This design was run with a modified .lib file in place of the original IHP SG13G2 PDK's. Gate delays, capacitances and power were changed (see the excerpt below), so these are not the results of the original IHP SG13G2. The PDK's .lef, .gds and wire RC files are unchanged.

[src/rtl/fir_pkg.sv]
`default_nettype none
// +--------------------------------------------------------------------------+
// | fir_pkg: FSM states, accumulator sizing and round/saturate helper        |
// | Revision: 1.0                                                            |
// +--------------------------------------------------------------------------+
package fir_pkg;

  typedef enum logic [1:0] {
    IDLE = 2'd0,
    MAC  = 2'd1,
    OUT  = 2'd2
  } state_t;

  localparam int RS_W = 64;

  typedef struct packed {
    logic [RS_W-1:0] value;
    logic            sat;
  } rs_t;

  function automatic int acc_width(input int data_w, input int coef_w, input int ntaps);
    return data_w + coef_w + $clog2(ntaps);
  endfunction

  // acc arrives already extended to RS_W according to sgn
  function automatic rs_t round_sat(input logic [RS_W-1:0] acc, input int shift,
                                    input int out_w, input logic sgn);
    rs_t             r;
    logic [RS_W-1:0] v;
    logic [RS_W-1:0] hi;
    logic [RS_W-1:0] lo;
    v     = acc;
    r.sat = 1'b0;
    if (shift > 0) v = v + (64'd1 << (shift - 1));
    if (sgn) v = $signed(v) >>> shift;
    else     v = v >> shift;
    if (sgn) begin
      hi = (64'd1 << (out_w - 1)) - 64'd1;
      lo = ~hi;
      if ($signed(v) > $signed(hi)) begin
        v     = hi;
        r.sat = 1'b1;
      end else if ($signed(v) < $signed(lo)) begin
        v     = lo;
        r.sat = 1'b1;
      end
    end else begin
      hi = (64'd1 << out_w) - 64'd1;
      lo = '0;
      if (v > hi) begin
        v     = hi;
        r.sat = 1'b1;
      end
    end
    r.value = v;
    return r;
  endfunction

endpackage
`default_nettype wire

[src/rtl/fir_round_sat.sv]
`default_nettype none
// +--------------------------------------------------------------------------+
// | fir_round_sat: combinational round-half-up, shift and clamp to OUT_W     |
// | Revision: 1.0                                                            |
// +--------------------------------------------------------------------------+
module fir_round_sat
  import fir_pkg::*;
#(
  parameter int ACC_W  = 28,
  parameter int OUT_W  = 16,
  parameter int SHIFT  = 11,
  parameter int SIGNED = 0
) (
  input  logic [ACC_W-1:0] acc,
  output logic [OUT_W-1:0] value,
  output logic             sat
);

  logic [RS_W-1:0] acc_ext;
  rs_t             res;
  logic            unused_hi;

  assign acc_ext   = {{(RS_W-ACC_W){(SIGNED != 0) && acc[ACC_W-1]}}, acc};
  assign res       = round_sat(acc_ext, SHIFT, OUT_W, SIGNED != 0);
  assign value     = res.value[OUT_W-1:0];
  assign sat       = res.sat;
  // clamped result always fits OUT_W, upper bits carry no information
  assign unused_hi = ^res.value[RS_W-1:OUT_W];

endmodule
`default_nettype wire

[src/rtl/fir_serial_mac.sv]
`default_nettype none
// +--------------------------------------------------------------------------+
// | fir_serial_mac: time-multiplexed FIR, one MAC iterated over NTAPS taps   |
// | Revision: 1.0                                                            |
// +--------------------------------------------------------------------------+
module fir_serial_mac
  import fir_pkg::*;
#(
  parameter int DATA_W = 12,
  parameter int COEF_W = 12,
  parameter int NTAPS  = 16,
  parameter int OUT_W  = 16,
  parameter int SHIFT  = 11,
  parameter int SIGNED = 0
) (
  input  logic                     clk,
  input  logic                     rst,
  input  logic                     en,
  input  logic                     in_valid,
  output logic                     in_ready,
  input  logic [DATA_W-1:0]        data_in,
  input  logic                     coef_we,
  input  logic [$clog2(NTAPS)-1:0] coef_addr,
  input  logic [COEF_W-1:0]        coef_wdata,
  output logic                     out_valid,
  output logic [OUT_W-1:0]         data_out,
  output logic                     sat_flag
);

  localparam int ACC_W = acc_width(DATA_W, COEF_W, NTAPS);
  localparam int IDX_W = $clog2(NTAPS);

  state_t             state, state_nxt;
  logic [DATA_W-1:0]  x [NTAPS];
  logic [COEF_W-1:0]  c [NTAPS];
  logic [IDX_W-1:0]   idx;
  logic [ACC_W-1:0]   acc;
  logic [ACC_W-1:0]   x_ext, c_ext, prod;
  logic [OUT_W-1:0]   rs_value;
  logic               rs_sat;

  // Product kept at ACC_W bits: modular wrap is exact for two's complement
  always_comb begin
    x_ext = {{(ACC_W-DATA_W){(SIGNED != 0) && x[idx][DATA_W-1]}}, x[idx]};
    c_ext = {{(ACC_W-COEF_W){(SIGNED != 0) && c[idx][COEF_W-1]}}, c[idx]};
    prod  = x_ext * c_ext;
  end

  always_comb begin
    state_nxt = state;
    in_ready  = 1'b0;
    case (state)
      IDLE: begin
        in_ready = en && !rst;
        if (in_valid && en) state_nxt = MAC;
      end
      MAC:     if (idx == IDX_W'(NTAPS - 1)) state_nxt = OUT;
      OUT:     state_nxt = IDLE;
      default: state_nxt = IDLE;
    endcase
    if (!en) state_nxt = IDLE;
  end

  always_ff @(posedge clk or posedge rst) begin
    if (rst) state <= IDLE;
    else     state <= state_nxt;
  end

  always_ff @(posedge clk or posedge rst) begin
    if (rst) begin
      acc       <= '0;
      idx       <= '0;
      out_valid <= 1'b0;
      data_out  <= '0;
      sat_flag  <= 1'b0;
      for (int k = 0; k < NTAPS; k++) x[k] <= '0;
    end else begin
      out_valid <= 1'b0;
      if (!en) begin
        acc <= '0;
        idx <= '0;
        for (int k = 0; k < NTAPS; k++) x[k] <= '0;
      end else begin
        case (state)
          IDLE: if (in_valid) begin
            x[0] <= data_in;
            for (int k = 1; k < NTAPS; k++) x[k] <= x[k-1];
            acc <= '0;
            idx <= '0;
          end
          MAC: begin
            acc <= acc + prod;
            idx <= idx + 1'b1;
          end
          OUT: begin
            data_out  <= rs_value;
            sat_flag  <= rs_sat;
            out_valid <= 1'b1;
          end
          default: ;
        endcase
      end
    end
  end

  // Coefficients survive en low; only rst clears them
  always_ff @(posedge clk or posedge rst) begin
    if (rst) begin
      for (int k = 0; k < NTAPS; k++) c[k] <= '0;
    end else if (coef_we) begin
      c[coef_addr] <= coef_wdata;
    end
  end

  fir_round_sat #(
    .ACC_W (ACC_W),
    .OUT_W (OUT_W),
    .SHIFT (SHIFT),
    .SIGNED(SIGNED)
  ) u_round_sat (
    .acc  (acc),
    .value(rs_value),
    .sat  (rs_sat)
  );

endmodule
`default_nettype wire

[config.mk]
export PLATFORM = ihp-sg13g2
export DESIGN_NAME = fir_serial_mac
export DESIGN_NICKNAME = d
export VERILOG_FILES = /design/src/rtl/fir_pkg.sv /design/src/rtl/fir_round_sat.sv /design/src/rtl/fir_serial_mac.sv
export SDC_FILE = /design/constraint.sdc
export NUM_CORES = 1
export LEC_CHECK = 0
export BUFFER_PORTS_ARGS = -buffer_cell sg13g2_buf_4
export CAP_MARGIN = 20
export CORE_ASPECT_RATIO = 1.5
export CORE_MARGIN = 22
export CORE_UTILIZATION = 40
export CTS_BUF_LIST = sg13g2_buf_8
export DETAILED_ROUTE_END_ITERATION = 10
export LIB_FILES = /design/modified/sg13g2_stdcell_typ_1p20V_25C.lib
export PLACE_DENSITY = 0.56
export SLEW_MARGIN = 15
export SYNTH_ARGS = -nofsm -noshare
export SYNTH_HDL_FRONTEND = slang
export SYNTH_SLANG_ARGS = --single-unit
export TNS_END_PERCENT = 100
[constraint.sdc]
create_clock -name clk -period 28.3 [get_ports clk]
set_input_delay 5.66 -clock clk [delete_from_list [all_inputs] [get_ports clk]]
set_output_delay 5.66 -clock clk [all_outputs]
set_load 0.01 [all_outputs]
[ihp-sg13g2_excerpts/config.mk]
# From ihp-sg13g2/config.mk (excerpt)
# A value set with ?= is a default, which the design's own settings replace.
export DONT_USE_CELLS += \
sg13g2_lgcp_1 \
sg13g2_sighold \
sg13g2_slgcp_1 \
sg13g2_dfrbp_2
export CORE_MARGIN ?= 17.5
export PLACE_DENSITY ?= 0.65
export MIN_ROUTING_LAYER    ?= Metal2
export MAX_ROUTING_LAYER    ?= Metal5
[ihp-sg13g2_excerpts/tech.lef]
# From ihp-sg13g2/lef/sg13g2_tech.lef (excerpt)
LAYER Metal2
  TYPE ROUTING ;
  DIRECTION VERTICAL ;
  PITCH 0.48 ;
  WIDTH 0.20 ;
END Metal2
LAYER Metal3
  TYPE ROUTING ;
  DIRECTION HORIZONTAL ;
  PITCH 0.42 ;
  WIDTH 0.20 ;
END Metal3
LAYER Metal4
  TYPE ROUTING ;
  DIRECTION VERTICAL ;
  PITCH 0.48 ;
  WIDTH 0.20 ;
END Metal4
LAYER Metal5
  TYPE ROUTING ;
  DIRECTION HORIZONTAL ;
  PITCH 0.42 ;
  WIDTH 0.20 ;
END Metal5
# From ihp-sg13g2/lef/sg13g2_stdcell.lef (excerpt)
SITE CoreSite
  CLASS CORE ;
  SIZE 0.48 BY 3.78 ;
END CoreSite
[ihp-sg13g2_excerpts/setRC.tcl]
# From ihp-sg13g2/setRC.tcl (excerpt)
# kohm/um and pF/um, for estimates until the routed wires are extracted.
set_layer_rc -layer Metal2 -resistance 2.53519E-03 -capacitance 1.69121E-04
set_layer_rc -layer Metal3 -resistance 1.54329E-03 -capacitance 1.82832E-04
set_layer_rc -layer Metal4 -resistance 6.31424E-04 -capacitance 1.66454E-04
set_layer_rc -layer Metal5 -resistance 6.84051E-04 -capacitance 8.57431E-05
set_wire_rc -signal -resistance 2.07259E-03 -capacitance 1.73072E-04
set_wire_rc -clock -resistance 2.48603E-03 -capacitance 1.44812E-04
[ihp-sg13g2_excerpts/modified/cells.lib]
/* Modified .lib (not the original IHP SG13G2 values) */
/* An excerpt, not the whole library; the values are the modified ones that the flow read. It holds,
   for a selection of cell families, the type with the most instances after synthesis of run 1. Some
   cells of the worst setup path after layout of run 1 are included. Some of that path's arcs have
   their delay table, with only the index points near the path's slews and loads. The other tables
   are samples, cut to their first index points. Other cells, attributes and tables are omitted. */
/* /design/modified/sg13g2_stdcell_typ_1p20V_25C.lib (modified) */
library (sg13g2_stdcell_typ_1p20V_25C) {
  delay_model : table_lookup;
  capacitive_load_unit (1,pf);
  leakage_power_unit : "1pW";
  time_unit : "1ns";
  voltage_unit : "1V";
  input_threshold_pct_fall : 50;
  input_threshold_pct_rise : 50;
  nom_voltage : 1.2;
  output_threshold_pct_fall : 50;
  output_threshold_pct_rise : 50;
  slew_lower_threshold_pct_fall : 20;
  slew_lower_threshold_pct_rise : 20;
  slew_upper_threshold_pct_fall : 80;
  slew_upper_threshold_pct_rise : 80;
  power_lut_template (POWER_7x7ds1) {
    variable_1 : input_transition_time;
    variable_2 : total_output_net_capacitance;
  }
  lu_table_template (TIMING_DELAY_7x7ds1) {
    variable_1 : input_net_transition;
    variable_2 : total_output_net_capacitance;
  }
  power_lut_template (passive_POWER_7x1ds1) {
    variable_1 : input_transition_time;
  }
  cell (sg13g2_a22oi_1) {
    area : 10.8486;
    cell_leakage_power : 90.2623;
    pin (Y) {
      direction : "output";
      function : "!((A1*A2)+(B1*B2))";
      timing () {
        related_pin : "A1";
        timing_sense : negative_unate;
        timing_type : combinational;
        cell_rise (TIMING_DELAY_7x7ds1) {
          index_1 ("0.0186, 0.0966");
          index_2 ("0.001, 0.0234, 0.039");
          values ( \
            "0.103825, 0.356256, 0.529423", \
            "0.157494, 0.420204, 0.594086" \
          );
        }
      }
      internal_power () {
        related_pin : "B2";
        rise_power (POWER_7x7ds1) {
          index_1 ("0.0186, 0.0966");
          index_2 ("0.001, 0.0234, 0.039");
          values ( \
            "0.00276063, 0.00302131, 0.00300873", \
            "0.00247813, 0.00278008, 0.00284454" \
          );
        }
      }
    }
    pin (A1) {
      direction : "input";
      capacitance : 0.00297947;
      rise_capacitance : 0.00295735;
      fall_capacitance : 0.00300158;
    }
    pin (A2) {
      direction : "input";
      capacitance : 0.00297186;
      rise_capacitance : 0.00302118;
      fall_capacitance : 0.00292256;
    }
    pin (B1) {
      direction : "input";
      capacitance : 0.00291636;
      rise_capacitance : 0.00304805;
      fall_capacitance : 0.00278467;
    }
    pin (B2) {
      direction : "input";
      capacitance : 0.00289477;
      rise_capacitance : 0.00295564;
      fall_capacitance : 0.00283392;
    }
  }
  cell (sg13g2_and2_1) {
    area : 9.072;
    cell_leakage_power : 74.3094;
    pin (X) {
      direction : "output";
      function : "(A*B)";
      timing () {
        related_pin : "A";
        timing_sense : positive_unate;
        timing_type : combinational;
        cell_rise (TIMING_DELAY_7x7ds1) {
          index_1 ("0.0186, 0.0966, 0.174");
          index_2 ("0.001, 0.0234, 0.039");
          values ( \
            "0.0908276, 0.185062, 0.244935", \
            "0.134927, 0.230496, 0.290265", \
            "0.163867, 0.260567, 0.320646" \
          );
        }
      }
    }
    pin (A) {
      direction : "input";
      capacitance : 0.00223745;
      rise_capacitance : 0.00223905;
      fall_capacitance : 0.00223585;
    }
    pin (B) {
      direction : "input";
      capacitance : 0.00223179;
      rise_capacitance : 0.00227876;
      fall_capacitance : 0.00218481;
    }
  }
  cell (sg13g2_buf_1) {
    area : 7.2576;
    cell_leakage_power : 46.3331;
    pin (X) {
      direction : "output";
      function : "A";
    }
    pin (A) {
      direction : "input";
      capacitance : 0.00185598;
      rise_capacitance : 0.00188004;
      fall_capacitance : 0.00183192;
    }
  }
  cell (sg13g2_buf_4) {
    area : 14.5152;
    pin (X) {
      direction : "output";
      function : "A";
      timing () {
        related_pin : "A";
        timing_sense : positive_unate;
        timing_type : combinational;
        cell_rise (TIMING_DELAY_7x7ds1) {
          index_1 ("0.0186, 0.0966, 0.174, 0.3294, 0.6408");
          index_2 ("0.001, 0.0936, 0.156");
          values ( \
            "0.11338, 0.234355, 0.30479", \
            "0.180099, 0.302966, 0.373035", \
            "0.22731, 0.354134, 0.423933", \
            "0.297626, 0.433035, 0.501067", \
            "0.400637, 0.549787, 0.619482" \
          );
        }
      }
    }
    pin (A) {
      direction : "input";
      capacitance : 0.00303576;
      rise_capacitance : 0.00316454;
      fall_capacitance : 0.00290699;
    }
  }
  cell (sg13g2_dfrbpq_1) {
    area : 48.9888;
    cell_leakage_power : 372.677;
    pin (Q) {
      direction : "output";
      function : "IQ";
      timing () {
        related_pin : "CLK";
        timing_sense : non_unate;
        timing_type : rising_edge;
        cell_rise (TIMING_DELAY_7x7ds1) {
          index_1 ("0.0186, 0.0966, 0.174");
          index_2 ("0.001, 0.0234, 0.039");
          values ( \
            "0.2204, 0.312394, 0.37347", \
            "0.273375, 0.36618, 0.427419", \
            "0.309568, 0.402202, 0.463426" \
          );
        }
      }
    }
    pin (CLK) {
      direction : "input";
      capacitance : 0.00193878;
      rise_capacitance : 0.00207854;
      fall_capacitance : 0.00177571;
      internal_power () {
        rise_power (passive_POWER_7x1ds1) {
          index_1 ("0.0186, 0.0966");
          values ( \
            "0.00950025, 0.00916803" \
          );
        }
      }
    }
    pin (D) {
      direction : "input";
      capacitance : 0.000993734;
      rise_capacitance : 0.000986671;
      fall_capacitance : 0.0010008;
    }
    pin (RESET_B) {
      direction : "input";
      capacitance : 0.00356066;
      rise_capacitance : 0.00356761;
      fall_capacitance : 0.00355487;
    }
    ff (IQ,IQN) {
      clear : "RESET_B'";
      clocked_on : "CLK";
      next_state : "D";
    }
  }
  cell (sg13g2_inv_1) {
    area : 5.4432;
    cell_leakage_power : 41.5821;
    pin (Y) {
      direction : "output";
      function : "!(A)";
      timing () {
        related_pin : "A";
        timing_sense : negative_unate;
        timing_type : combinational;
        cell_fall (TIMING_DELAY_7x7ds1) {
          index_1 ("0.0186, 0.0966");
          index_2 ("0.0234, 0.039, 0.0648");
          values ( \
            "0.138525, 0.204687, 0.31397", \
            "0.226272, 0.298525, 0.410227" \
          );
        }
      }
    }
    pin (A) {
      direction : "input";
      capacitance : 0.00200722;
      rise_capacitance : 0.00204344;
      fall_capacitance : 0.001971;
    }
  }
  cell (sg13g2_mux2_1) {
    area : 18.144;
    cell_leakage_power : 100.999;
    pin (X) {
      direction : "output";
      function : "(!S*A0)+(S*A1)";
      timing () {
        related_pin : "A0";
        timing_sense : positive_unate;
        timing_type : combinational;
        cell_rise (TIMING_DELAY_7x7ds1) {
          index_1 ("0.0186, 0.0966, 0.174");
          index_2 ("0.001, 0.0234, 0.039");
          values ( \
            "0.116644, 0.220909, 0.286447", \
            "0.169077, 0.273834, 0.339514", \
            "0.204757, 0.310833, 0.376725" \
          );
        }
      }
      internal_power () {
        related_pin : "S";
        rise_power (POWER_7x7ds1) {
          index_1 ("0.0186, 0.0966, 0.174");
          index_2 ("0.001, 0.0234");
          values ( \
            "0.00499222, 0.00520155", \
            "0.00494199, 0.0051407", \
            "0.00492483, 0.0050846" \
          );
        }
      }
    }
    pin (A0) {
      direction : "input";
      capacitance : 0.00233566;
      rise_capacitance : 0.00237133;
      fall_capacitance : 0.00229999;
    }
    pin (A1) {
      direction : "input";
      capacitance : 0.00242307;
      rise_capacitance : 0.0024586;
      fall_capacitance : 0.00238755;
    }
    pin (S) {
      direction : "input";
      capacitance : 0.00424226;
      rise_capacitance : 0.00428114;
      fall_capacitance : 0.00420339;
    }
  }
  cell (sg13g2_nand2_1) {
    area : 7.2576;
    cell_leakage_power : 29.2484;
    pin (Y) {
      direction : "output";
      function : "!(A*B)";
      timing () {
        related_pin : "A";
        timing_sense : negative_unate;
        timing_type : combinational;
        cell_rise (TIMING_DELAY_7x7ds1) {
          index_1 ("0.0186, 0.0966, 0.174");
          index_2 ("0.001, 0.0234");
          values ( \
            "0.0329411, 0.125947", \
            "0.0633731, 0.187794", \
            "0.07856, 0.236797" \
          );
        }
      }
    }
    pin (A) {
      direction : "input";
      capacitance : 0.00202015;
      rise_capacitance : 0.00204935;
      fall_capacitance : 0.00199095;
    }
    pin (B) {
      direction : "input";
      capacitance : 0.00208468;
      rise_capacitance : 0.00216722;
      fall_capacitance : 0.00200214;
    }
  }
  cell (sg13g2_nor2_1) {
    area : 7.2576;
    cell_leakage_power : 44.7787;
    pin (Y) {
      direction : "output";
      function : "!(A+B)";
    }
    pin (A) {
      direction : "input";
      capacitance : 0.00294946;
      rise_capacitance : 0.00292181;
      fall_capacitance : 0.0029771;
    }
    pin (B) {
      direction : "input";
      capacitance : 0.00283149;
      rise_capacitance : 0.00290299;
      fall_capacitance : 0.00275998;
    }
  }
  cell (sg13g2_nor4_1) {
    area : 10.8864;
    pin (Y) {
      direction : "output";
      function : "!(A+B+C+D)";
      timing () {
        related_pin : "C";
        timing_sense : negative_unate;
        timing_type : combinational;
        cell_rise (TIMING_DELAY_7x7ds1) {
          index_1 ("0.0966, 0.174");
          index_2 ("0.001, 0.0234, 0.039");
          values ( \
            "0.141017, 0.452849, 0.666227", \
            "0.160715, 0.481247, 0.694791" \
          );
        }
      }
    }
    pin (A) {
      direction : "input";
      capacitance : 0.00289715;
      rise_capacitance : 0.00286383;
      fall_capacitance : 0.00293046;
    }
    pin (B) {
      direction : "input";
      capacitance : 0.00291291;
      rise_capacitance : 0.00290405;
      fall_capacitance : 0.00292176;
    }
    pin (C) {
      direction : "input";
      capacitance : 0.00288316;
      rise_capacitance : 0.00289658;
      fall_capacitance : 0.00286973;
    }
    pin (D) {
      direction : "input";
      capacitance : 0.00274761;
      rise_capacitance : 0.00283673;
      fall_capacitance : 0.00265851;
    }
  }
  cell (sg13g2_o21ai_1) {
    area : 9.072;
    cell_leakage_power : 59.5208;
    pin (Y) {
      direction : "output";
      function : "!((A1+A2)*B1)";
      timing () {
        related_pin : "A1";
        timing_sense : negative_unate;
        timing_type : combinational;
        cell_rise (TIMING_DELAY_7x7ds1) {
          index_1 ("0.0186, 0.0966");
          index_2 ("0.001, 0.0234");
          values ( \
            "0.131009, 0.438309", \
            "0.186883, 0.501823" \
          );
        }
      }
    }
    pin (A1) {
      direction : "input";
      capacitance : 0.00259609;
      rise_capacitance : 0.00266742;
      fall_capacitance : 0.00252477;
    }
    pin (A2) {
      direction : "input";
      capacitance : 0.00257226;
      rise_capacitance : 0.00271621;
      fall_capacitance : 0.00242832;
    }
    pin (B1) {
      direction : "input";
      capacitance : 0.00247142;
      rise_capacitance : 0.00254071;
      fall_capacitance : 0.00240212;
    }
  }
  cell (sg13g2_or2_1) {
    area : 9.072;
    cell_leakage_power : 81.5754;
    pin (X) {
      direction : "output";
      function : "(A+B)";
      timing () {
        related_pin : "A";
        timing_sense : positive_unate;
        timing_type : combinational;
        cell_rise (TIMING_DELAY_7x7ds1) {
          index_1 ("0.0186, 0.0966, 0.174");
          index_2 ("0.001, 0.0234, 0.039");
          values ( \
            "0.0653854, 0.141916, 0.192298", \
            "0.108495, 0.185632, 0.236076", \
            "0.136297, 0.214442, 0.264838" \
          );
        }
      }
    }
    pin (A) {
      direction : "input";
      capacitance : 0.001975;
      rise_capacitance : 0.00196744;
      fall_capacitance : 0.00198255;
    }
    pin (B) {
      direction : "input";
      capacitance : 0.0018377;
      rise_capacitance : 0.00187917;
      fall_capacitance : 0.00179622;
    }
  }
  cell (sg13g2_xnor2_1) {
    area : 14.5152;
    cell_leakage_power : 95.4358;
    pin (Y) {
      direction : "output";
      function : "!(A^B)";
      timing () {
        related_pin : "A";
        timing_sense : non_unate;
        timing_type : combinational;
        cell_rise (TIMING_DELAY_7x7ds1) {
          index_1 ("0.0186, 0.0966, 0.174");
          index_2 ("0.001, 0.0234, 0.039");
          values ( \
            "0.0897536, 0.307585, 0.455973", \
            "0.135197, 0.360662, 0.50965", \
            "0.163428, 0.406506, 0.556781" \
          );
        }
      }
    }
    pin (A) {
      direction : "input";
      capacitance : 0.00584666;
      rise_capacitance : 0.00588118;
      fall_capacitance : 0.00581214;
    }
    pin (B) {
      direction : "input";
      capacitance : 0.00529184;
      rise_capacitance : 0.00531399;
      fall_capacitance : 0.00526969;
    }
  }
}
The following results are with the modified .lib, not the original.
Word-level counts from Yosys, hierarchy flattened --
Cells that the tools add are included.
Word-level totals: flip-flop bits (word level) 436, bits in latches 0, bits in writable memories 0, memory bits (read-only) 0, input bits 33, output and inout port bits 19, word-level logic and storage cells 93, memories kept 0
Operators by class: add/sub/neg operators 3, multiply operators 1, divide/modulo/power cells 0, magnitude comparators 4, eq/ne operators 9, shifts and indexed selects 0, muxes and demuxes 27, bitwise operators 2, reductions and logical operators 9
Operators with widths (count):
- 2-to-1 mux 192 bit | 3
- bitwise mux 192 bit | 1
- binary-select mux 12 bit (select 4 bit) | 2
- 2-to-1 mux 12 bit | 5
- 2-to-1 mux 28 bit | 2
- case mux 28 bit (2 select lines) | 1
- demux 12 bit (select 4 bit) | 1
- adder 28 x 11 -> 29 bit (second input constant) | 1
- adder 28 x 24 -> 28 bit | 1
- multiplier 12 x 12 -> 24 bit | 1
- > comparator 18 x 16 -> 1 bit (second input constant) | 1
- 2-to-1 mux 16 bit | 1
- greater-or-equal comparator 5 bit (second input constant) | 2
- NOT 4 -> 5 bit | 2
- != test 3 bit (second input constant) | 3
- 2-to-1 mux 4 bit | 2
- case mux 4 bit (2 select lines) | 1
- AND reduction 2 bit | 4
- 2-to-1 mux 2 bit | 3
- less-than comparator 5 x 1 -> 1 bit (second input constant) | 1
- adder 4 x 1 -> 4 bit (second input constant) | 1
- == test 4 bit (second input constant) | 1
- 2-to-1 mux 1 bit | 4
- != test 2 x 1 -> 1 bit (second input constant) | 2
- 7 further kinds | 9

Longest topological paths before layout --
Gate-level depths: netlist of run 1.
depth after elaboration 8, gate-level depth with buffers 32, depth with buffers taken out 21

By module --
Synthesis of run 1 repeated with hierarchy kept, for this count alone.
Second synthesis, totals: cells, all modules 3021, area total of the unflattened synthesis 50994.9 µm²
Modules (own cells, without submodules):
- fir_serial_mac | instances 1, cells each 2958, area an instance 50381.7 µm², sequential area each 21359.1 µm²
- fir_round_sat | instances 1, cells each 63, area an instance 613.3 µm², sequential area each 0.0 µm²

Least setup slack after synthesis of run 1 --
No wires, ideal clock.
path kind input to output, from in en, to out in_ready, arrival 6.019 ns, data required time 22.640 ns, path slack 16.621 ns, stages 2, buffers on the path 0, cell sequence inv_1 > nor4_1
Between the ends: cells in the longest elaborated chain, start to end 2
RTL lines:
- start: declaration | RTL line fir_serial_mac.sv:18 | input logic en,
- logical AND 1 bit | RTL line fir_serial_mac.sv:54 | in_ready = en && !rst;
- 2-to-1 mux 1 bit | RTL line fir_serial_mac.sv:52 | case (state)
- end: declaration | RTL line fir_serial_mac.sv:20 | output logic in_ready,
No other way between the ends.

Final worst setup path of run 1 --
Ends and elaborated chain as after synthesis.

Use of the excerpt's cells after synthesis of run 1 --
Cells by type:
- dfrbpq_1 | count 436, area 21359.1 µm²
- a22oi_1 | count 299, area 3243.7 µm²
- nand2_1 | count 263, area 1908.7 µm²
- buf_1 | count 255, area 1850.7 µm²
- inv_1 | count 248, area 1349.9 µm²
- mux2_1 | count 217, area 3937.2 µm²
- xnor2_1 | count 202, area 2932.1 µm²
- nor2_1 | count 144, area 1045.1 µm²
- o21ai_1 | count 134, area 1215.6 µm²
- and2_1 | count 71, area 644.1 µm²
- or2_1 | count 29, area 263.1 µm²
- buf_4 | count 27, area 391.9 µm²
- nor4_1 | count 12, area 130.6 µm²
- types not in the excerpt (22) | count 690, area 11040.6 µm²
- total | count 3027, area 51312.6 µm²

Cell delays on the worst setup path of the routed design of run 1 --
Loads are pin plus wire capacitance. Wire resistance can move a delay away from a plain table lookup.
Start of the path: path kind input to output, arrival at the input port 5.6600 ns
Arcs:
- buf_4 | timing arc A -> X, transitions rise -> rise, input wire delay 0.0000 ns, input transition 0.0001 ns, output load 0.0101 pF, arc delay 0.1094 ns
- inv_1 | timing arc A -> Y, transitions rise -> fall, input wire delay 0.0001 ns, input transition 0.0426 ns, output load 0.0243 pF, arc delay 0.1693 ns
- nor4_1 | timing arc C -> Y, transitions fall -> rise, input wire delay 0.0000 ns, input transition 0.1556 ns, output load 0.0050 pF, arc delay 0.2126 ns
- buf_4 | timing arc A -> X, transitions rise -> rise, input wire delay 0.0001 ns, input transition 0.1775 ns, output load 0.0140 pF, arc delay 0.2466 ns
End of the path: arrival 6.3984 ns, data required time 22.6400 ns, path slack 16.2416 ns

The following results are with the modified .lib, not the original.
==> summary.txt, run 1 <==
Timing
  – Max-slew violation total from the final report: 0
  – Setup repair after global routing missed its margin: false
  – Slew at the pin closest to its max-slew limit: ~1.3 ns
  – Timing-limited maximum frequency: roughly 83 MHz
  – Final count of negative-setup-slack endpoints: 0
  – Endpoints failing hold: 0
  – Summed negative setup slack over all endpoints: 0 ns
  – Share of the clock period used by the worst path: 42.61%
  – Headroom to the max-slew limit: 49.68%
  – Worst Hold Slack: ~0.47 ns
  – Worst path setup slack after routing: 16.24 ns
  – Max-fanout violation count: 0
  – Worst Skew: 0.05420 ns
  – Time the worst path needs with I/O delays and setup: 12.06 ns

Setup path
  – Most used cell along the critical path: sg13g2_buf_4
  – Crit Path Category: in -> out
  – Endpoint arrival time on the critical path: ~6.4 ns
  – Worst EP required: 22.64 ns
  – Launch point of the critical path: en
  – Largest delay contributor family on the critical path: buffers and inverters
  – Peak per-stage delay on the critical path: 0.25 ns
  – Flop-to-flop setup slack: 16.53 ns
  – Terminus of the critical flop-to-flop path: acc[22]
  – CP Max Fanout: 6
  – Crit path capture: in_ready
  – Cell depth of the worst flop-to-flop path: 25
  – Count of buffering cells on the critical path with inverters included: 3
  – Crit path cell chain: buf_4 -> inv_1 -> nor4_1 -> buf_4
  – Number of logic stages on the critical path including buffering: 4
  – Type of element capturing the critical path: primary output
  – Reg2Reg Launch Point: idx[0]
  – Critical-path top delay cell: sg13g2_buf_4
  – Startpoint Class: input port

Finish
  – Antenna Diode Count: 0
  – Fraction of the core area covered by cells at the end of the flow: approximately 41%
  – Cell Count, Final, Fillers Out: 3078
  – Register Area: between 20000 and 25000 sq um
  – NumNets Final: 3110
  – Fill cell count: between 7000 and 8000
  – Fraction of layout instances using a drive strength above 1: approximately 4.2%
  – Area of the multi-input gates: 25080 sq um
  – Signed area change from the synthesized netlist to the final layout: 1.708%
  – Final Cell Area: 52200 sq um

Clocking
  – Clock root buffer: sg13g2_buf_8
  – Clock latency of the later-clocked register in the worst-skew pair: 0.60 ns
  – Post-CTS Resized: 0
  – Clock H-tree levels: 3
  – Clock tree from TritonCTS: done
  – Number of buffers inserted during clock tree synthesis: between 60 and 70
  – Maximum count of clock buffers along a single path: 3
  – Total setup buffers inserted after CTS: 0
  – Clock transition at the registers of the reported paths: roughly 0.05 ns
  – Hold buffer count at cts: 0
  – TritonCTS Sinks: 436

Power and ir drop
  – Leakage power total: between 2000 and 2500 nW
  – Highest ir drop seen on vdd: between 0.4 and 0.5 mV
  – Final Total Pwr: 1.320 mW
  – Cell area power density: 25.28 nW/um^2

Synthesis
  – Post-Syn Area per Cell: approximately 17 sq um
  – Cell taking the most area after synthesis: sg13g2_dfrbpq_1
  – Synth top area share: 41.63%
  – Ranking of synthesized cells by area: sg13g2_dfrbpq_1 (42%), sg13g2_mux4_1 (8.2%), sg13g2_mux2_1 (7.7%), sg13g2_a22oi_1 (6.3%), sg13g2_xnor2_1 (5.7%)
  – Synth unique cells: 35
  – Cells after Synth: 3027
  – Commonest cells in the netlist: sg13g2_dfrbpq_1 (436), sg13g2_a22oi_1 (299), sg13g2_nand2_1 (263)
  – Syn. warnings: 1
  – Syn Nets: between 3000 and 4000
  – Sequential element share of the synthesized area: a little over two fifths
  – Area of the mapped netlist: just over 50000 sq um
  – Number of storage elements in the synthesis netlist: 436
  – Most common flop cell mapped by yosys: sg13g2_dfrbpq_1
  – Library cell with the highest instance count after synthesis: sg13g2_dfrbpq_1

Placed design
  – Port-buffer cells: between 50 and 60
  – Post-DP Area: 50640 sq um
  – Number of instances in the placed design: 3011
  – Post-Place Worst Slack: 16.24 ns
  – Estimated wirelength of the detail-placed design: 85060 um
  – Final weighted congestion of routability-driven global placement: about 0.48

Drt
  – Antenna-violating nets left: 0
  – First DRT Iteration DRCs: 1364
  – Detail Route Metal3 WL: between 40000 and 50000 um
  – Drt drc: 0
  – Metal4 routed wirelength: 6991 um
  – DR vias: 22233
  – Routed Metal2 length: 58380 um
  – Total detailed-routing wirelength: 107600 um
  – Routed wirelength normalized by instance count: 34.96 um
  – Mean number of vias per cell: 7.223
  – First-pass detailed-route iteration total: 5

Floorplanning
  – Chip Height: between 400 and 500 um
  – Die Area: around 160000 sq um
  – Num ports: 52
  – Core region area: 127100 sq um
  – Placement row count: ~120
  – Initial core utilization: 40.39%
  – Die X-Extent: approximately 340 um
  – Tap cells: 0

Global route
  – Number of global-route vias before repair: 21825
  – Antenna violations before repair: 1
  – First-pass GRT wire length: 161700 um
  – Overall Global Routing Usage: 8.495%
  – Remaining global-route overflow: 0
  – Largest net degree at the start of global routing: 9

Worst hold path
  – Type of the worst min-delay path: reg -> reg

Flow run
  – Maxcap violations: 0

Outcome
  – Outcome: complete, no violations
-- report_power, final --
part	switching, mW	internal, mW
clock network	0.126	0.143
logic	0.152	0.0880
registers	0.0245	0.784
total	0.303	1.01
-- cells by family (layout without fill, tap and decap cells) --
family          count (synthesis)  in the layout  synth area share [%]
flops                         436            436                 41.63
mux                           328            328                 15.92
xor+xnor                      277            277                 7.836
simple gates                  763            763                 12.48
compound gates                617            617                 12.62
buf+inv                       606            657                 9.526
-- routing by layer --
metal / track usage (%) / vias to the layer above / share of wire [%]
Metal1: - / 10954 / -
Metal2: 22.03 / 10536 / 54
Metal3: 11.99 / 737 / 39
Metal4: 1.019 / 6 / 6.5
Metal5: 0 / - / 0.045
-- sequential cells by signal, indices dropped and copies added, names as in the netlist --
register and flops:
idx 4, c 192, x 192, sat_flag 1
out_valid 1, data_out 16, acc 28, state 2
-- worst min path at each step --
stage	depth (start not counted)	to	slack (ns)	start
floorplan	2	acc[18]	0.43	acc[18]
global placement	1	c[134]	0.45	c[134]
detailed placement	1	c[63]	0.45	c[63]
CTS	1	c[172]	0.47	c[172]
global route	1	c[21]	0.48	c[21]
finish	1	c[80]	0.47	c[80]
-- cell type report --
class | count | area share [%]
Clock inverter | 1 | 0.01043
Clock buffer | 66 | 2.982
Inverter | 250 | 2.614
Sequential cell | 436 | 40.92
Timing Repair Buffer | 340 | 5.436
Multi-Input combinational cell | 1985 | 48.04
-- placed cells by master, fill, tap and decap left out, drive strengths merged --
master    n
and3     17
nand3    69
a21o     47
nor2b    34
or3       5
and4      6
inv     251
nor3     33
buf     406
or2      29
nor4     12
dfrbpq  436
mux2    217
mux4    111
a21oi   111
a22oi   299
a221oi   26
xnor2   202
o21ai   134
xor2     75
nand3b    7
nor2    146
nand2b   43
and2     71
nand2   264
or4       2
nand4    25
No activity file was read; power rests on OpenSTA's default activity.
==> inputs of run 2 (changes only) <==
ABC_AREA = 1   (was unset)
clock period = 12.2 ns   (was 28.3 ns; I/O delays follow)
The following results are with the modified .lib, not the original.
==> run 2 against run 1 <==
Die area is 9.1% higher. Core utilization shrank 0.65 points. Register-to-register slack lost 12 ns. Clock skew decreased by 0.022 ns. Clock power up 140%. Sequential cell count unchanged. Setup slack worse by 12 ns. Sequential power up 130%. Highest routed layer is now Metal4. Critical path type is now reg -> reg. Final cell count increased by 46%. Sequential share of layout area decreased by 3.3 points. Critical path depth up 41.
==> summary.txt, run 2 <==
Outcome
  – Outcome: complete, no violations

Setup path
  – Type of element capturing the critical path: flop
  – Startpoint Class: flop
  – CP Max Fanout: 8
  – Cell depth of the worst flop-to-flop path: 45
  – Peak per-stage delay on the critical path: 0.53 ns
  – Terminus of the critical flop-to-flop path: acc[27]
  – Critical-path top delay cell: sg13g2_buf_1
  – Most used cell along the critical path: sg13g2_nor2b_2
  – Endpoint arrival time on the critical path: about 8.5 ns
  – Worst EP required: 12.61 ns
  – Crit Path Category: reg -> reg
  – Flop-to-flop setup slack: 4.08 ns
  – Reg2Reg Launch Point: idx[0]

Clocking
  – Clock H-tree levels: 3
  – Clock root buffer: sg13g2_buf_8
  – Hold buffer count at cts: 0
  – Number of buffers inserted during clock tree synthesis: 65
  – Total setup buffers inserted after CTS: 0
  – Post-CTS Resized: 0
  – Clock latency of the later-clocked register in the worst-skew pair: 0.58 ns
  – Clock transition at the registers of the reported paths: 0.06 ns
  – Clock tree from TritonCTS: done
  – Maximum count of clock buffers along a single path: 3
  – TritonCTS Sinks: 436

Finish
  – Fraction of layout instances using a drive strength above 1: 18.91%
  – Top Registers: c: 192 flops, x: 192 flops, acc: 28 flops
  – Leading cell type in the layout, fill and taps excluded: sg13g2_nor2_1
  – Most used cells in the layout excluding fill and tap cells: sg13g2_nor2_1 (917), sg13g2_nand2_1 (568), sg13g2_dfrbpq_1 (436)
  – Signed area change from the synthesized netlist to the final layout: 0.1891%
  – Cell Count, Final, Fillers Out: 4479
  – Fill cell count: ~9000
  – NumNets Final: ~4500
  – Antenna Diode Count: 0

Global route
  – Overall Global Routing Usage: 8.157%
  – Number of global-route vias before repair: 25480
  – Antenna violations before repair: 0
  – First-pass GRT wire length: 173400 um
  – Largest net degree at the start of global routing: 9
  – Remaining global-route overflow: 0

Floorplanning
  – Chip Height: 504.7 um
  – Die Area: 177200 sq um
  – Die X-Extent: 351.2 um
  – Num ports: 52
  – Core region area: 140300 sq um
  – Placement row count: between 100 and 150
  – Tap cells: 0
  – Initial core utilization: 40.35%

Timing
  – Headroom to the max-slew limit: 72.16%
  – Worst path setup slack after routing: roughly 4 ns
  – Endpoints failing hold: 0
  – Final count of negative-setup-slack endpoints: 0
  – Share of the clock period used by the worst path: 66.58%
  – Worst Skew: 0.03264 ns
  – Timing-limited maximum frequency: 123.1 MHz
  – Setup repair after global routing missed its margin: false
  – Time the worst path needs with I/O delays and setup: ~8.1 ns
  – Max-fanout violation count: 0
  – Slew at the pin closest to its max-slew limit: roughly 0.70 ns
  – Summed negative setup slack over all endpoints: 0 ns
  – Max-slew violation total from the final report: 0

Placed design
  – Final weighted congestion of routability-driven global placement: 0.4748
  – Port-buffer cells: between 50 and 60
  – Post-Place Worst Slack: 4.081 ns
  – Number of instances in the placed design: 4410
  – Estimated wirelength of the detail-placed design: 88570 um

Synthesis
  – Sequential element share of the synthesized area: between 30% and 40%
  – Syn Nets: 4307
  – Library cell with the highest instance count after synthesis: sg13g2_nor2_1
  – Cell taking the most area after synthesis: sg13g2_dfrbpq_1
  – Syn. warnings: 1
  – Synth top area share: 37.73%
  – Commonest cells in the netlist: sg13g2_nor2_1 (917), sg13g2_nand2_1 (568), sg13g2_dfrbpq_1 (436)
  – Most common flop cell mapped by yosys: sg13g2_dfrbpq_1
  – Ranking of synthesized cells by area: sg13g2_dfrbpq_1 (38%), sg13g2_nor2_1 (12%), sg13g2_nand2_1 (7.3%), sg13g2_o21ai_1 (6.1%), sg13g2_nor2_2 (5.9%)
  – Number of storage elements in the synthesis netlist: between 400 and 500
  – Cells after Synth: between 4000 and 5000
  – Synth unique cells: 37
  – Post-Syn Area per Cell: 13.25 sq um
  – Area of the mapped netlist: ~57000 sq um

Drt
  – Detail Route Metal3 WL: 43480 um
  – Metal4 routed wirelength: 3019 um
  – Drt drc: 0
  – First DRT Iteration DRCs: between 1000 and 1500
  – Total detailed-routing wirelength: 111500 um
  – Mean number of vias per cell: 5.793
  – Routed wirelength normalized by instance count: 24.90 um
  – Routed Metal2 length: approximately 65000 um
  – First-pass detailed-route iteration total: 5
  – DR vias: between 20000 and 30000
  – Antenna-violating nets left: 0

Worst hold path
  – Hold worst-path end: x[6]
  – Type of the worst min-delay path: reg -> reg
  – Hold depth: 2
  – Worst min-delay path startpoint: x[18]

Power and ir drop
  – Highest ir drop seen on vdd: 3.138 mV
  – Cell area power density: 60.94 nW/um^2
  – Leakage power total: between 2000 and 2500 nW

Flow run
  – Maxcap violations: 0
==> run 2: cell types whose count changed in the layout (fill, tap and decap cells not counted), sizes merged, moves of 226 or more <==
cell	delta
nor2	+1077
nand2	+399
o21ai	+247
nor3	+226
inv	+293
a22oi	-276
==> run 2: worst max-delay path, delay by kind of cell (launching register included) <==
kind	cells	cell delay, ns
DFF	1	0.48
xor gates and xnor gates	2	0.65
and+or+nand+nor	34	3.66
buffers and inverters	9	3.15
==> run 2: layout make-up <==
cell class	instances	area [sq um]	area share [%]
multi-input combinational	3051	27110	47.79
sequential	436	21360	37.66
inverter	542	3516	6.200
timing repair buffer	381	3135	5.528
clock buffer	67	1580	2.786
clock inverter	2	18.14	0.03199
==> run 2: worst max path at each step <==
stage,startpoint,to
floorplan,rst,acc[0]
global placement,idx[0],acc[26]
finish,idx[0],acc[27]
CTS,idx[0],acc[26]
detailed placement,idx[0],acc[26]
global route,idx[0],acc[24]
==> run 2: power by group <==
| group | total (mW) | switching [mW] | internal, mW |
|---|---|---|---|
| Sequential | 1.87 | 0.0511 | 1.82 |
| Clock | 0.653 | 0.315 | 0.336 |
| Combinational | 0.930 | 0.639 | 0.291 |
==> run 2: cell families after synthesis <==
group	after synthesis	share of synthesized area [%]
compound gates	515	8.393
xor+xnor	53	1.359
buf+inv	787	14.38
flops	436	37.73
simple gates	2483	38.13
==> run 2: routing by layer <==
layer | vias up | share of wire (%) | GRT usage (%)
Metal2 | 11626 | 58 | 21.98
Metal4 | 0 | 2.7 | 0.07532
Metal3 | 385 | 39 | 11.56
Metal5 | - | 0 | 0
Metal1 | 13938 | - | -
==> run 2: through the flow <==
stage	cell area (sq um)	power, mW	hold WS [ns]	util [%]
final	56720	3.456	0.4252	40.43
after global routing	56720	3.672	0.4543	40.43
after CTS	56720	3.473	0.4301	40.43
after detailed placement	55120	2.831	0.4177	39.29
after global placement	55120	2.814	0.4118	39.29
after floorplan	56610	2.686	0.4011	-
==> inputs of run 3 (changes only) <==
clock period = 8.4 ns   (was 12.2 ns; I/O delays follow)
The following results are with the modified .lib, not the original.
==> run 3 against run 2 <==
Clock skew increased by 0.0020 ns. Hold slack got worse by 0.0054 ns. First-iteration DRC count increased by 4.9%. Global-route usage decreased by 0.091 points. Sequential cell count unchanged. Clock-buffer cell count increased by 1. Via count decreased by 0.63%. Setup slack got worse by 2.9 ns. Combinational power increased by 45%. Die area unchanged.
==> summary.txt, run 3 (same netlist as run 2, synthesis figures left out) <==
Global route
  – Number of global-route vias before repair: approximately 25000
  – Antenna violations before repair: 0
  – Remaining global-route overflow: 0
  – Overall Global Routing Usage: under 10%
  – Largest net degree at the start of global routing: 9
  – First-pass GRT wire length: 171200 um

Timing
  – Worst Hold Slack: 0.4199 ns
  – Timing-limited maximum frequency: about 140 MHz
  – Max-slew violation total from the final report: 0
  – Share of the clock period used by the worst path: between 80% and 90%
  – Max-fanout violation count: 0
  – Summed negative setup slack over all endpoints: 0 ns
  – Worst path setup slack after routing: 1.182 ns
  – Headroom to the max-slew limit: 62.72%
  – Endpoints failing hold: 0
  – Time the worst path needs with I/O delays and setup: 7.218 ns
  – Final count of negative-setup-slack endpoints: 0
  – Slew at the pin closest to its max-slew limit: 0.9348 ns
  – Worst Skew: 0.03461 ns
  – Setup repair after global routing missed its margin: false

Finish
  – Register Area: 21360 sq um
  – Area of the multi-input gates: around 27000 sq um
  – Fraction of layout instances using a drive strength above 1: 18.91%
  – Most used cells in the layout excluding fill and tap cells: sg13g2_nor2_1 (917), sg13g2_nand2_1 (568), sg13g2_dfrbpq_1 (436)
  – Top Registers: c: 192 flops, x: 192 flops, acc: 28 flops
  – Leading cell type in the layout, fill and taps excluded: sg13g2_nor2_1
  – Fill cell count: 9239
  – Cell Count, Final, Fillers Out: 4495
  – Signed area change from the synthesized netlist to the final layout: 0.4199%
  – Antenna Diode Count: 0
  – NumNets Final: 4524

Floorplanning
  – Die Area: 177200 sq um
  – Placement row count: 121
  – Num ports: 52
  – Core region area: 140300 sq um
  – Tap cells: 0
  – Initial core utilization: between 40% and 50%
  – Chip Height: 504.7 um
  – Die X-Extent: about 350 um

Outcome
  – Outcome: complete, no violations

Power and ir drop
  – Leakage power total: 2361 nW
  – Cell area power density: around 88 nW/um^2
  – Highest ir drop seen on vdd: 2.377 mV

Placed design
  – Estimated wirelength of the detail-placed design: 88560 um
  – Port-buffer cells: 51
  – Number of instances in the placed design: 4424
  – Final weighted congestion of routability-driven global placement: ~0.48
  – Post-Place Worst Slack: 1.135 ns

Setup path
  – Crit Path Category: reg -> reg
  – Most used cell along the critical path: sg13g2_nand2_2
  – Type of element capturing the critical path: flop
  – Peak per-stage delay on the critical path: 0.49 ns
  – Startpoint Class: flop
  – Count of buffering cells on the critical path with inverters included: 8
  – Largest delay contributor family on the critical path: simple AND/OR/NAND/NOR gates
  – Worst EP required: around 8.8 ns
  – CP Max Fanout: 8
  – Critical-path top delay cell: sg13g2_buf_1
  – Endpoint arrival time on the critical path: between 7 and 8 ns
  – Flop-to-flop setup slack: between 1 and 1.5 ns

Clocking
  – Post-CTS Resized: 0
  – Number of buffers inserted during clock tree synthesis: between 60 and 70
  – Clock tree from TritonCTS: done
  – Clock latency of the later-clocked register in the worst-skew pair: 0.59 ns
  – Maximum count of clock buffers along a single path: 3
  – Clock H-tree levels: 3
  – Hold buffer count at cts: 0
  – TritonCTS Sinks: 436
  – Total setup buffers inserted after CTS: 0
  – Clock transition at the registers of the reported paths: 0.06 ns
  – Clock root buffer: sg13g2_buf_8

Worst hold path
  – Type of the worst min-delay path: reg -> reg

Drt
  – Mean number of vias per cell: 5.737
  – First-pass detailed-route iteration total: 5
  – Drt drc: 0
  – First DRT Iteration DRCs: 1159
  – Total detailed-routing wirelength: between 100000 and 150000 um
  – DR vias: 25786
  – Antenna-violating nets left: 0
  – Routed wirelength normalized by instance count: 24.60 um

Flow run
  – Maxcap violations: 0
==> run 3: final cells by class <==
cell class | count | area share [%]
Sequential cell | 436 | 37.57
Clock inverter | 3 | 0.02873
Multi-Input combinational cell | 3051 | 47.68
Timing Repair Buffer | 395 | 5.707
Inverter | 542 | 6.186
Clock buffer | 68 | 2.821
==> run 3: routing by layer <==
| layer | wire length (um) | share of wire [%] | track usage [%] | vias to the layer above |
|---|---|---|---|---|
| Metal5 | 0 | 0 | 0 | - |
| Metal4 | 2801 | 2.5 | 0 | 0 |
| Metal3 | 42530 | 38 | 11.48 | 376 |
| Metal2 | 65260 | 59 | 21.75 | 11430 |
| Metal1 | - | - | - | 13980 |
==> run 3: worst min-delay path, delay by kind of cell (launching register included) <==
| kind | cells | cell delay (ns) |
|---|---|---|
| flip-flops | 1 | 0.25 |
| AO/OA/AOI/OAI | 1 | 0.08 |
| AND/OR/NAND/NOR | 1 | 0.06 |
==> run 3: path summary, 6_finish.rpt <==
check | startpoint | end | cells past startpoint
max | idx[1] | acc[25] | 46
min | x[65] | x[53] | 2
max reg2reg | idx[1] | acc[25] | 46
min reg2reg | x[65] | x[53] | 2
max in group asynchronous | rst | c[139] | 8
min in group asynchronous | rst | acc[10] | 3
==> run 3: metrics by stage <==
stage,total power [mW],cell area (sq um),util (%)
floorplan,3.901,56610,-
global route,5.332,56850,40.52
detailed placement,4.111,55230,39.37
finish,5.019,56850,40.52
global placement,4.088,55230,39.37
CTS,5.042,56850,40.52
==> run 3: power breakdown <==
part	internal, mW	switching (mW)
Combinational	0.425	0.922
Clock	0.495	0.455
Sequential	2.65	0.0741
Total	3.57	1.45
